<file path="config.mk">
export PLATFORM = asap7
export DESIGN_NAME = mux_sel_sequencer
export DESIGN_NICKNAME = d
export VERILOG_FILES = /design/src/rtl/mux_seq_pkg.sv /design/src/rtl/mux_seq_next.sv /design/src/rtl/mux_sel_sequencer.sv
export SDC_FILE = /design/constraint.sdc
export NUM_CORES = 1
export LEC_CHECK = 0
export ABC_AREA = 1
export BUFFER_PORTS_ARGS = -buffer_cell BUFx2_ASAP7_75t_R
export CAP_MARGIN = 15
export CORE_MARGIN = 0.75
export CORE_UTILIZATION = 30
export CORNER = BC
export CTS_BUF_LIST = BUFx8_ASAP7_75t_R
export DETAILED_ROUTE_END_ITERATION = 8
export HOLD_SLACK_MARGIN = 5.0
export PLACE_DENSITY = 0.46
export SLEW_MARGIN = 20
export SYNTH_ARGS = -nofsm -noshare
export SYNTH_HDL_FRONTEND = slang
export SYNTH_SLANG_ARGS = --single-unit
</file>
<file path="constraint.sdc">
# times in ps, capacitances in fF
create_clock -name clk -period 219 [get_ports clk]
set_clock_uncertainty 20 [all_clocks]
set_input_delay 32.85 -clock clk [delete_from_list [all_inputs] [get_ports clk]]
set_output_delay 32.85 -clock clk [all_outputs]
set_load 1 [all_outputs]
</file>
<file path="src/rtl/mux_seq_pkg.sv">
// Shared types and sizes for the mux select sequencer.
package mux_seq_pkg;

    localparam int unsigned NUM_CH      = 4;
    localparam int unsigned SEL_W       = 2;
    localparam int unsigned DWELL_W_DEF = 4;

    typedef enum logic [1:0] {
        IDLE  = 2'd0,
        DWELL = 2'd1,
        WRAP  = 2'd2
    } state_t;

endpackage

</file>
<file path="src/rtl/mux_seq_next.sv">
// Channel picker: next higher enabled channel after sel, and lowest enabled channel.
module mux_seq_next
    import mux_seq_pkg::*;
(
    input  logic [NUM_CH-1:0] mask,
    input  logic [SEL_W-1:0]  sel,
    output logic [SEL_W-1:0]  next_idx,
    output logic              has_next,
    output logic [SEL_W-1:0]  low_idx
);

    // Scan from the top down so the last hit is the lowest qualifying index.
    always_comb begin
        next_idx = sel;
        has_next = 1'b0;
        low_idx  = '0;
        for (int i = NUM_CH - 1; i >= 0; i--) begin
            if (mask[i]) begin
                low_idx = SEL_W'(i);
                if (i > int'(sel)) begin
                    next_idx = SEL_W'(i);
                    has_next = 1'b1;
                end
            end
        end
    end

endmodule

</file>
<file path="src/rtl/mux_sel_sequencer.sv">
// Scan controller driving the 4:1 mux select; samples Y per channel into a frame.
// Optional: define MUX_SEQ_MAJORITY_EN for 2-of-3 sampling over the last three
// dwell cycles (only when the latched dwell is at least 2).
module mux_sel_sequencer
    import mux_seq_pkg::*;
#(
    parameter int unsigned DWELL_W = DWELL_W_DEF
) (
    input  logic               clk,
    input  logic               rst_n,
    input  logic               En,
    input  logic [NUM_CH-1:0]  Mask,
    input  logic [DWELL_W-1:0] Dwell,
    input  logic               Y,
    output logic [SEL_W-1:0]   Sel,
    output logic               Busy,
    output logic [NUM_CH-1:0]  Frame,
    output logic               Frame_vld
);

    state_t              state_q, state_d;
    logic [SEL_W-1:0]    sel_q, sel_d;
    logic                busy_q, busy_d;
    logic [NUM_CH-1:0]   frame_q, frame_d;
    logic                vld_q, vld_d;
    logic [DWELL_W-1:0]  cnt_q, cnt_d;
    logic [NUM_CH-1:0]   shadow_q, shadow_d;
    logic [NUM_CH-1:0]   mask_q, mask_d;
    logic [DWELL_W-1:0]  dwell_q, dwell_d;

    logic                start_ok;
    logic                dwell_done;
    logic                sample_bit;
    logic [NUM_CH-1:0]   pick_mask;
    logic [SEL_W-1:0]    next_idx;
    logic                has_next;
    logic [SEL_W-1:0]    low_idx;

    assign start_ok   = En && (Mask != '0);
    assign dwell_done = (cnt_q == dwell_q);

    // During a scan walk the latched mask; at latch points pick from the live input.
    assign pick_mask = (state_q == DWELL) ? mask_q : Mask;

    mux_seq_next u_next (
        .mask     (pick_mask),
        .sel      (sel_q),
        .next_idx (next_idx),
        .has_next (has_next),
        .low_idx  (low_idx)
    );

`ifdef MUX_SEQ_MAJORITY_EN
    logic [1:0] hist_q, hist_d;
    logic       maj;

    // 2-of-3 vote over the two previous cycles and the current one.
    always_comb begin
        maj        = (hist_q[1] & hist_q[0]) | (hist_q[1] & Y) | (hist_q[0] & Y);
        sample_bit = (dwell_q >= DWELL_W'(2)) ? maj : Y;
    end
`else
    assign sample_bit = Y;
`endif

    // State and datapath registers.
    always_ff @(posedge clk or negedge rst_n) begin
        if (!rst_n) begin
            state_q  <= IDLE;
            sel_q    <= '0;
            busy_q   <= 1'b0;
            frame_q  <= '0;
            vld_q    <= 1'b0;
            cnt_q    <= '0;
            shadow_q <= '0;
            mask_q   <= '0;
            dwell_q  <= '0;
`ifdef MUX_SEQ_MAJORITY_EN
            hist_q   <= '0;
`endif
        end else begin
            state_q  <= state_d;
            sel_q    <= sel_d;
            busy_q   <= busy_d;
            frame_q  <= frame_d;
            vld_q    <= vld_d;
            cnt_q    <= cnt_d;
            shadow_q <= shadow_d;
            mask_q   <= mask_d;
            dwell_q  <= dwell_d;
`ifdef MUX_SEQ_MAJORITY_EN
            hist_q   <= hist_d;
`endif
        end
    end

    // Next-state logic.
    always_comb begin
        state_d = state_q;
        case (state_q)
            IDLE:    if (start_ok) state_d = DWELL;
            DWELL:   if (dwell_done && !has_next) state_d = WRAP;
            WRAP:    state_d = start_ok ? DWELL : IDLE;
            default: state_d = IDLE;
        endcase
    end

    // Next values for the registered outputs and scan datapath.
    always_comb begin
        sel_d    = sel_q;
        busy_d   = busy_q;
        frame_d  = frame_q;
        vld_d    = 1'b0;
        cnt_d    = cnt_q;
        shadow_d = shadow_q;
        mask_d   = mask_q;
        dwell_d  = dwell_q;
`ifdef MUX_SEQ_MAJORITY_EN
        hist_d   = hist_q;
`endif
        case (state_q)
            IDLE: begin
                if (start_ok) begin
                    mask_d   = Mask;
                    dwell_d  = Dwell;
                    sel_d    = low_idx;
                    cnt_d    = '0;
                    shadow_d = '0;
                    busy_d   = 1'b1;
`ifdef MUX_SEQ_MAJORITY_EN
                    hist_d   = '0;
`endif
                end else begin
                    busy_d = 1'b0;
                end
            end
            DWELL: begin
                if (dwell_done) begin
                    shadow_d[sel_q] = sample_bit;
                    cnt_d           = '0;
`ifdef MUX_SEQ_MAJORITY_EN
                    hist_d          = '0;
`endif
                    if (has_next) sel_d = next_idx;
                end else begin
                    cnt_d = cnt_q + DWELL_W'(1);
`ifdef MUX_SEQ_MAJORITY_EN
                    hist_d = {hist_q[0], Y};
`endif
                end
            end
            WRAP: begin
                frame_d = shadow_q;
                vld_d   = 1'b1;
                if (start_ok) begin
                    mask_d   = Mask;
                    dwell_d  = Dwell;
                    sel_d    = low_idx;
                    cnt_d    = '0;
                    shadow_d = '0;
`ifdef MUX_SEQ_MAJORITY_EN
                    hist_d   = '0;
`endif
                end else begin
                    busy_d = 1'b0;
                end
            end
            default: begin
                busy_d = 1'b0;
            end
        endcase
    end

    assign Sel       = sel_q;
    assign Busy      = busy_q;
    assign Frame     = frame_q;
    assign Frame_vld = vld_q;

endmodule

</file>
==> results of run 1 <==
Yosys cell counts, drive strengths merged:
cell / instances
DFFASRHQN: 25
AND3: 6
OAI22: 1
AND2: 3
XNOR2: 4
AOI21: 14
NOR2: 23
AO21: 18
OAI21: 15
INV: 26
BUF: 4
NOR3: 2
AO32: 2
AO22: 1
OA21: 1
XOR2: 5
TIEHI: 1
NAND2: 26
NAND3: 2
worst max-delay path, stage by stage, from the launching register on:
cell and delay [ps]:
DFFASRHQNx1 65, INVx4 18, NAND2x2 14, BUFx3 21
OAI21x1 12, OAI21x1 12, NAND2x1 9, OAI21x1 7
NAND2x1 8, NAND2x1 8
layout make-up:
cell class	instances	area share, %
inverter	26	4.57
clock inverter	1	0.283
clock buffer	3	1.70
timing repair buffer	43	11.2
tap	66	6.22
tie	25	3.53
multi-input combinational	123	41.9
sequential	25	30.6
state kept, by name, summed over array words and instances, names as in the netlist:
name       cells
Frame_vld      1
Frame          4
dwell_q        4
mask_q         3
cnt_q          4
Busy           1
Sel            2
shadow_q       4
state_q        2
per-layer routing:
layer / vias to the layer above / GRT usage (%) / wire [µm]
M3: 43 / 10.2 / 214
M7: - / 0 / 0
M6: 0 / 0 / 0
M5: 0 / 1.33 / 9
M1: 682 / - / -
M4: 10 / 1.24 / 16
M2: 921 / 12.6 / 198
kinds of logic after synthesis:
family | after synthesis | share of synthesized area, %
AO/OA/AOI/OAI | 52 | 22.7
XOR/XNOR | 9 | 5.88
buffers and inverters | 30 | 8.49
flip-flops | 25 | 38.6
other | 1 | 0.178
AND/OR/NAND/NOR | 62 | 24.2
power by group through the flow:
stage | combinational (mW) | sequential (mW) | clock, mW
5_1_grt | 0.838 | 0.361 | 0.133
2_1_floorplan | 0.685 | 0.344 | 0
3_3_place_gp | 0.772 | 0.361 | 0
3_5_place_dp | 0.774 | 0.361 | 0
6_report | 0.794 | 0.355 | 0.126
4_1_cts | 0.779 | 0.357 | 0.129
how the worst max path moves through the flow:
| stage | start | to | depth (start not counted) |
|---|---|---|---|
| floorplan | state_q[1] | Sel[0] | 8 |
| global placement | state_q[1] | Sel[0] | 10 |
| detailed placement | state_q[0] | Sel[1] | 8 |
| CTS | state_q[0] | Sel[0] | 8 |
| global route | state_q[0] | Sel[0] | 8 |
| finish | state_q[0] | Sel[0] | 9 |
stage by stage:
step / instance area [µm²] / worst slack, ps / instances
floorplan: 25.6 / 13.4 / 203
global placement: 28.9 / 5.90 / 291
detailed placement: 28.9 / 6.17 / 291
CTS: 30.5 / 3.36 / 308
global route: 31.0 / 1.80 / 312
finish: 31.0 / 8.82 / 312
timing repair:
| item | 4_1_cts | 5_1_grt |
|---|---|---|
| endpoints found under the setup margin | 0 | 2 |
| setup buffers | 0 | 4 |
| hold buffers | 13 | 0 |
| gates resized for setup | 0 | 1 |
| endpoints found under the hold margin | 31 | 0 |
==> impl_metrics.env, run 1 <==
export IMPL_relSlewSlack_pct=73.8
export IMPL_endpoint_kind="register"
export IMPL_required_ps=221
export IMPL_fmax_mhz=4760
export IMPL_p_seq_share_pct=27.8
export IMPL_start_util_pct=30.6
export IMPL_clkLatencyLatePin_ps=36
export IMPL_final_layout_size_suffix_gt1_share_pct=28.5
export IMPL_grt_overflow=0
export IMPL_p_sw_mw=0.587
export IMPL_final_cell_mix="BUFx2 (32), DFFASRHQNx1 (25), TIEHIx1 (25)"
export IMPL_grt_pass1_vias=1556
export IMPL_die_w_um=10.5
export IMPL_whs_endpoint="mask_q[2]"
export IMPL_dp_hpwl_um=349
export IMPL_r2r_slack_ps=9
export IMPL_die_h_um=10.5
export IMPL_multi_input_area_um2=13.0
export IMPL_fin_crit_sh_pct=96.0
export IMPL_syn_area_um2=24.6
export IMPL_synth_seq_cells=25
export IMPL_powerDensity_nw_per_um2=41200
export IMPL_fin_crit_ps=210
export IMPL_cts_root_buf="BUFx8"
export IMPL_cts_buffers=3
export IMPL_io_pin_count=20
export IMPL_vias=1656
export IMPL_yosysUniqueCellTypes=25
export IMPL_antenna_diode_count=0
export IMPL_design_core_area_um2=80.4
export IMPL_rows=33
export IMPL_grt_util_all_layers_pct=5.23
export IMPL_slew_viol_final=0
export IMPL_p_int_mw=0.688
export IMPL_fin_tns_setup_ps=0
export IMPL_nets=259
export IMPL_p_total_mw=1.28
export IMPL_grt_setup_unrepaired="false"
export IMPL_p_clk_share_pct=9.9
export IMPL_avgSynthCellArea_um2=0.137
export IMPL_final_common_cell="BUFx2"
export IMPL_ir_drop_mv=7.09
export IMPL_leakagePower_nw=14.7
export IMPL_yosysSeqAreaShare_pct=38.6
export IMPL_clkTransAtPathRegs_ps=16
export IMPL_drv_cap=0
export IMPL_r2r_end="Sel[0]"
export IMPL_comb_power_share_pct=62.3
export IMPL_r2r_cells=9
export IMPL_cts_tree="built"
export IMPL_area_growth_pct=26.0
export IMPL_path_class="reg -> reg"
export IMPL_viasPerCell=5.31
export IMPL_netlist_instances=179
export IMPL_totalWireLength_um=438
export IMPL_rr_startpoint="state_q[0]"
export IMPL_dieArea_um2=111
export IMPL_drc=0
export IMPL_hp_start="Mask[2]"
export IMPL_ant_nets=0
export IMPL_switching_share_pct=46.0
export IMPL_fillers=439
export IMPL_tightest_slew_ps=83.7
export IMPL_fin_util_pct=38.5
export IMPL_regArea_um2=9.48
export IMPL_outcome="finished clean"
export IMPL_synth_top_area_share_pct=38.6
export IMPL_synth_warnings=1
export IMPL_cts_sinks=25
export IMPL_crit_fanout=7
export IMPL_grt_max_degree=26
export IMPL_dr_pass1_iters=2
export IMPL_cts_htree_levels=1
export IMPL_post_drt_wl_per_cell_um=1.40
export IMPL_io_buffers=19
export IMPL_synth_area_leaders="DFFASRHQNx1 (39%), NAND2x1 (8.5%), NOR2x1 (7.5%), OAI21x1 (7.1%), AOI21x1 (6.6%)"
export IMPL_clock_path_buffers=2
export IMPL_start_kind="register"
export IMPL_drt_initial_drc_count=29
export IMPL_synth_area_leader_cell="DFFASRHQNx1"
export IMPL_hold_viol=0
export IMPL_hold_class="in -> reg"
export IMPL_place_congestion=0.519
export IMPL_cp_arrival_ps=213
export IMPL_hold_ws_ps=7.44
export IMPL_grt_first_pass_wirelength_um=739
export IMPL_setup_violations=0
export IMPL_holdPathStages=3
Note: power is estimated with default switching activity, not from simulation.
==> run 2: changes to the inputs <==
Settings changed: PLACE_DENSITY 0.46 to not set, PLACE_DENSITY_LB_ADDON set to 0.1, SYNTH_HIERARCHICAL set to 1, SYNTH_MINIMUM_KEEP_SIZE set to 0.
==> impl_metrics.env, run 2 <==
export IMPL_fmax_mhz=4390
export IMPL_yosys_most_used_dff="DFFASRHQNx1"
export IMPL_fin_util_pct=41.0
export IMPL_netlist_instances=180
export IMPL_path_class="reg -> reg"
export IMPL_grt_util_all_layers_pct=5.19
export IMPL_rows=33
export IMPL_cts_tree="built"
export IMPL_vias=1690
export IMPL_powerDensity_nw_per_um2=42600
export IMPL_drt_initial_drc_count=27
export IMPL_grt_pass1_vias=1682
export IMPL_clkLatencyLatePin_ps=36
export IMPL_outcome="finished, violations left"
export IMPL_leakagePower_nw=16.7
export IMPL_grt_busiest_layer="M2"
export IMPL_dieArea_um2=111
export IMPL_ir_drop_mv=7.52
export IMPL_syn_area_um2=24.4
export IMPL_cts_buffers=3
export IMPL_cp_arrival_ps=232
export IMPL_yosysUniqueCellTypes=24
export IMPL_r2r_slack_ps=-9
export IMPL_crit_fanout=3
export IMPL_start_kind="register"
export IMPL_synth_area_leader_cell="DFFASRHQNx1"
export IMPL_cts_root_buf="BUFx8"
export IMPL_avgSynthCellArea_um2=0.136
export IMPL_endpoint_kind="register"
export IMPL_drc=0
export IMPL_die_w_um=10.5
export IMPL_grt_use_m4_pct=1.29
export IMPL_design_core_area_um2=79.9
export IMPL_final_cell_mix="BUFx2 (35), DFFASRHQNx1 (26), TIEHIx1 (26)"
export IMPL_viasPerCell=5.09
export IMPL_totalWireLength_um=421
export IMPL_grt_max_degree=27
export IMPL_hold_viol=0
export IMPL_place_congestion=0.509
export IMPL_fin_crit_ps=228
export IMPL_clkTransAtPathRegs_ps=15
export IMPL_hold_ws_ps=6.52
export IMPL_setup_violations=4
export IMPL_dp_hpwl_um=324
export IMPL_failed_checks="negative setup slack"
export IMPL_dp_slack_ps=-12.0
export IMPL_regArea_um2=9.86
export IMPL_final_common_cell="BUFx2"
export IMPL_dp_cells=305
export IMPL_fin_ws_ps=-8.85
export IMPL_required_ps=223
export IMPL_clock_path_buffers=2
export IMPL_drv_cap=0
export IMPL_cts_htree_levels=1
export IMPL_antenna_diode_count=0
export IMPL_synth_commonest_cells="DFFASRHQNx1 (26), AO21x1 (25), INVx1 (25)"
export IMPL_fin_tns_setup_ps=-27.7
export IMPL_slew_viol_final=0
export IMPL_io_pin_count=20
export IMPL_io_buffers=19
export IMPL_yosysSeqAreaShare_pct=40.4
export IMPL_synth_async_reset_ratio_pct=100
export IMPL_start_util_pct=30.5
export IMPL_synth_most_common_cell="DFFASRHQNx1"
export IMPL_dr_pass1_iters=3
export IMPL_ant_nets=0
export IMPL_grt_overflow=0
export IMPL_grt_first_pass_wirelength_um=736
export IMPL_fin_crit_sh_pct=104
export IMPL_stdcell_count=332
export IMPL_synth_seq_cells=26
export IMPL_synth_area_leaders="DFFASRHQNx1 (40%), AO21x1 (9.0%), NOR2x1 (6.1%), AND3x1 (5.0%), NAND2x1 (5.0%)"
export IMPL_synth_top_area_share_pct=40.4
export IMPL_cts_sinks=26
export IMPL_post_drt_wl_per_cell_um=1.27
export IMPL_multi_input_area_um2=12.6
export IMPL_grt_setup_unrepaired="true"
export IMPL_relSlewSlack_pct=71.6
export IMPL_die_h_um=10.5
export IMPL_synth_warnings=33
export IMPL_final_layout_size_suffix_gt1_share_pct=38.0
export IMPL_tightest_slew_ps=90.8
export IMPL_fillers=424
export IMPL_hold_class="in -> reg"
export IMPL_nets=279
export IMPL_m2_usage_pct=11.9
export IMPL_area_growth_pct=34.2
export IMPL_grt_util_m3_pct=10.5
-- run 2: changes by cell type after synthesis, sizes merged, moves of 2 or more --
| cell | delta |
|---|---|
| OAI21 | -5 |
| XNOR2 | +2 |
| AO21 | +7 |
| NOR2 | -4 |
| INV | +7 |
| NAND3 | +4 |
| AOI21 | -11 |
| OAI22 | +2 |
| AND3 | +8 |
| NAND2 | -8 |
-- run 2: power breakdown --
group	total (mW)	switching (mW)	internal [mW]
clock	0.126	0.0612	0.0649
combinational	0.941	0.470	0.471
sequential	0.329	0.0643	0.264
-- run 2: final timing paths --
kind | cells past startpoint | from | endpoint
max | 11 | state_q[1] | state_q[1]
min | 4 | Mask[3] | mask_q[3]
max reg2reg | 11 | state_q[1] | state_q[1]
min reg2reg | 3 | shadow_q[2] | shadow_q[2]
max in group asynchronous | 3 | rst_n | mask_q[1]
min in group asynchronous | 3 | rst_n | Frame_vld
-- run 2: per-stage QoR --
step	cell area (µm²)	total power, mW
finish	32.7	1.40
global route	32.7	1.46
CTS	32.2	1.37
detailed placement	30.2	1.22
global placement	30.2	1.22
floorplan	25.7	1.06
-- run 2: cell type report --
| type | instances | share of cell area (%) |
|---|---|---|
| inverter | 33 | 5.21 |
| sequential | 26 | 30.1 |
| clock buffer | 3 | 1.60 |
| tie | 26 | 3.47 |
| tap | 66 | 5.88 |
| clock inverter | 1 | 0.223 |
| multi-input combinational | 116 | 38.6 |
| timing repair buffer | 61 | 14.9 |
-- run 2: cell families after synthesis --
group / count (synthesis) / share of synthesized area, %
AND/OR/NAND/NOR: 61 / 25.4
AO/OA/AOI/OAI: 44 / 18.3
buffers and inverters: 37 / 8.49
flip-flops: 26 / 40.4
XOR/XNOR: 11 / 7.23
other: 1 / 0.179
-- run 2: critical path: stages, from the launching register on --
cell,delay [ps]
DFFASRHQNx1,51
BUFx3,20
AND3x1,12
AO21x2,22
INVx4,7
NOR2x2,9
OAI21x1,14
NAND2x2,8
INVx2,7
AO21x1,13
OA21x2,17
AND2x2,15
-- run 2: timing repair --
action | CTS | global route
pin swaps | 6 | 4
hold buffers | 16 | 0
setup buffers | 2 | 5
hold endpoints to repair | 33 | 0
setup endpoints to repair | 4 | 8
resized for setup | 2 | 2
-- run 2: routing by layer --
layer	wire length, µm	up-vias
M2	183	916
M7	0	-
M6	0	0
M1	-	717
M4	17	13
M3	212	44
M5	8	0
==> run 3: changes to the inputs <==
Settings changed: CELL_PAD_IN_SITES_DETAIL_PLACEMENT set to 2, CELL_PAD_IN_SITES_GLOBAL_PLACEMENT set to 2.
==> impl_metrics.env, run 3 (synthesized netlist as in run 2, its figures left out) <==
export IMPL_outcome="finished, violations left"
export IMPL_failed_checks="negative setup slack"
export IMPL_final_layout_size_suffix_gt1_share_pct=36.6
export IMPL_cp_slowest_stage_delay_ps=51
export IMPL_p_clk_share_pct=8.4
export IMPL_final_cell_mix="BUFx2 (36), DFFASRHQNx1 (26), TIEHIx1 (26)"
export IMPL_grt_util_all_layers_pct=5.87
export IMPL_cts_buffers=3
export IMPL_drv_cap=0
export IMPL_grt_overflow=0
export IMPL_grt_busiest_layer="M3"
export IMPL_drt_initial_drc_count=37
export IMPL_clkTransAtPathRegs_ps=13
export IMPL_p_sw_mw=0.596
export IMPL_dp_hpwl_um=386
export IMPL_p_seq_share_pct=24.0
export IMPL_fin_util_pct=40.5
export IMPL_design_core_area_um2=79.9
export IMPL_hold_viol=0
export IMPL_dieArea_um2=111
export IMPL_vias=1764
export IMPL_totalWireLength_um=501
export IMPL_dp_slack_ps=-12.4
export IMPL_p_int_mw=0.775
export IMPL_fin_crit_sh_pct=106
export IMPL_ant_nets=0
export IMPL_rows=33
export IMPL_comb_power_share_pct=67.6
export IMPL_holdPathStages=4
export IMPL_place_congestion=0.525
export IMPL_cts_sinks=26
export IMPL_antenna_diode_count=0
export IMPL_m2_usage_pct=12.5
export IMPL_grt_max_degree=17
export IMPL_path_cells="BUFx3, AND3x1, AO21x2, INVx4, NOR2x2, OAI21x1, NAND2x2, INVx2, AO21x1, OA21x2, AND2x2"
export IMPL_area_growth_pct=32.5
export IMPL_nets=276
export IMPL_viasPerCell=5.38
export IMPL_powerDensity_nw_per_um2=42400
export IMPL_cts_root_buf="BUFx8"
export IMPL_r2r_cells=11
export IMPL_hold_class="in -> reg"
export IMPL_crit_fanout=4
export IMPL_post_drt_wl_per_cell_um=1.53
export IMPL_start_util_pct=30.5
export IMPL_cts_tree="built"
export IMPL_io_buffers=19
export IMPL_cts_htree_levels=1
export IMPL_grt_use_m4_pct=1.18
export IMPL_relSlewSlack_pct=80.4
export IMPL_fin_ws_ps=-12.8
export IMPL_tightest_slew_ps=62.8
export IMPL_grt_pass1_vias=1875
export IMPL_path_class="reg -> reg"
export IMPL_grt_util_m3_pct=13.0
export IMPL_start_kind="register"
export IMPL_final_common_cell="BUFx2"
export IMPL_clock_path_buffers=2
export IMPL_hold_ws_ps=7.74
export IMPL_p_total_mw=1.37
export IMPL_endpoint_kind="register"
export IMPL_drc=0
export IMPL_grt_first_pass_wirelength_um=832
export IMPL_io_pin_count=20
export IMPL_slowest_stage="DFFASRHQNx1"
export IMPL_dr_pass1_iters=2
export IMPL_slew_viol_final=0
export IMPL_setup_violations=4
export IMPL_clkLatencyLatePin_ps=35
export IMPL_leakagePower_nw=16.3
export IMPL_fmax_mhz=4310
export IMPL_die_h_um=10.5
export IMPL_cp_arrival_ps=234
export IMPL_fin_crit_ps=232
export IMPL_switching_share_pct=43.5
export IMPL_grt_setup_unrepaired="true"
export IMPL_die_w_um=10.5
export IMPL_required_ps=221
export IMPL_ir_drop_mv=6.49
[run 3: cell count changes in the layout (fill, tap and decap cells not counted), sizes merged]
cell,delta
BUF,-3
INV,-1
[run 3: metal layers]
layer / wire [µm] / part of all wire, % / vias up
M1: - / - / 710
M2: 206 / 41 / 995
M3: 268 / 53 / 47
M4: 16 / 3.2 / 12
M5: 11 / 2.2 / 0
M6: 0 / 0 / 0
M7: 0 / 0 / -
[run 3: area by class of cell]
type                       instances  area [µm²]
tie                               26        1.14
tap                               66        1.92
fill                             516        47.6
clock buffer                       3       0.525
timing repair buffer              58        4.61
inverter                          33        1.71
sequential                        26        9.86
multi-input combinational        116        12.6
[run 3: per-stage QoR]
step                      area (µm²)  cells  TNS (ps)
after detailed placement        30.2    304     -39.1
after floorplan                 25.7    205     -79.7
after global placement          30.2    304     -26.2
final                           32.3    328     -42.6
after CTS                       32.2    327     -40.9
after global routing            32.3    328     -69.6
[run 3: final timing paths]
path	start	to	slack, ps
worst min-delay path	Mask[3]	mask_q[3]	8
worst min register to register	shadow_q[1]	shadow_q[1]	26
min in group asynchronous	rst_n	Busy	9
worst max-delay path	state_q[1]	state_q[1]	-13
worst max register to register	state_q[1]	state_q[1]	-13
max in group asynchronous	rst_n	Frame[1]	126
[run 3: power by group through the flow]
stage / clock network, mW / registers, mW / logic (mW)
finish: 0.116 / 0.329 / 0.927
global route: 0.124 / 0.335 / 0.975
CTS: 0.120 / 0.330 / 0.928
detailed placement: 0 / 0.334 / 0.899
global placement: 0 / 0.332 / 0.886
floorplan: 0 / 0.318 / 0.738
[run 3: worst max-delay path: cells and delay by family, from the launching register on]
family	cells	cell delay [ps]
compound gates	4	66
simple gates	4	45
flops	1	51
buf+inv	3	35
[run 3: repair_timing]
action                                  in CTS  in global routing
hold endpoints to repair                    33                  0
pin swaps                                    8                  3
endpoints found under the setup margin       4                  5
resized for setup                            2                  0
setup buffers                                3                  1
hold buffers                                17                  0
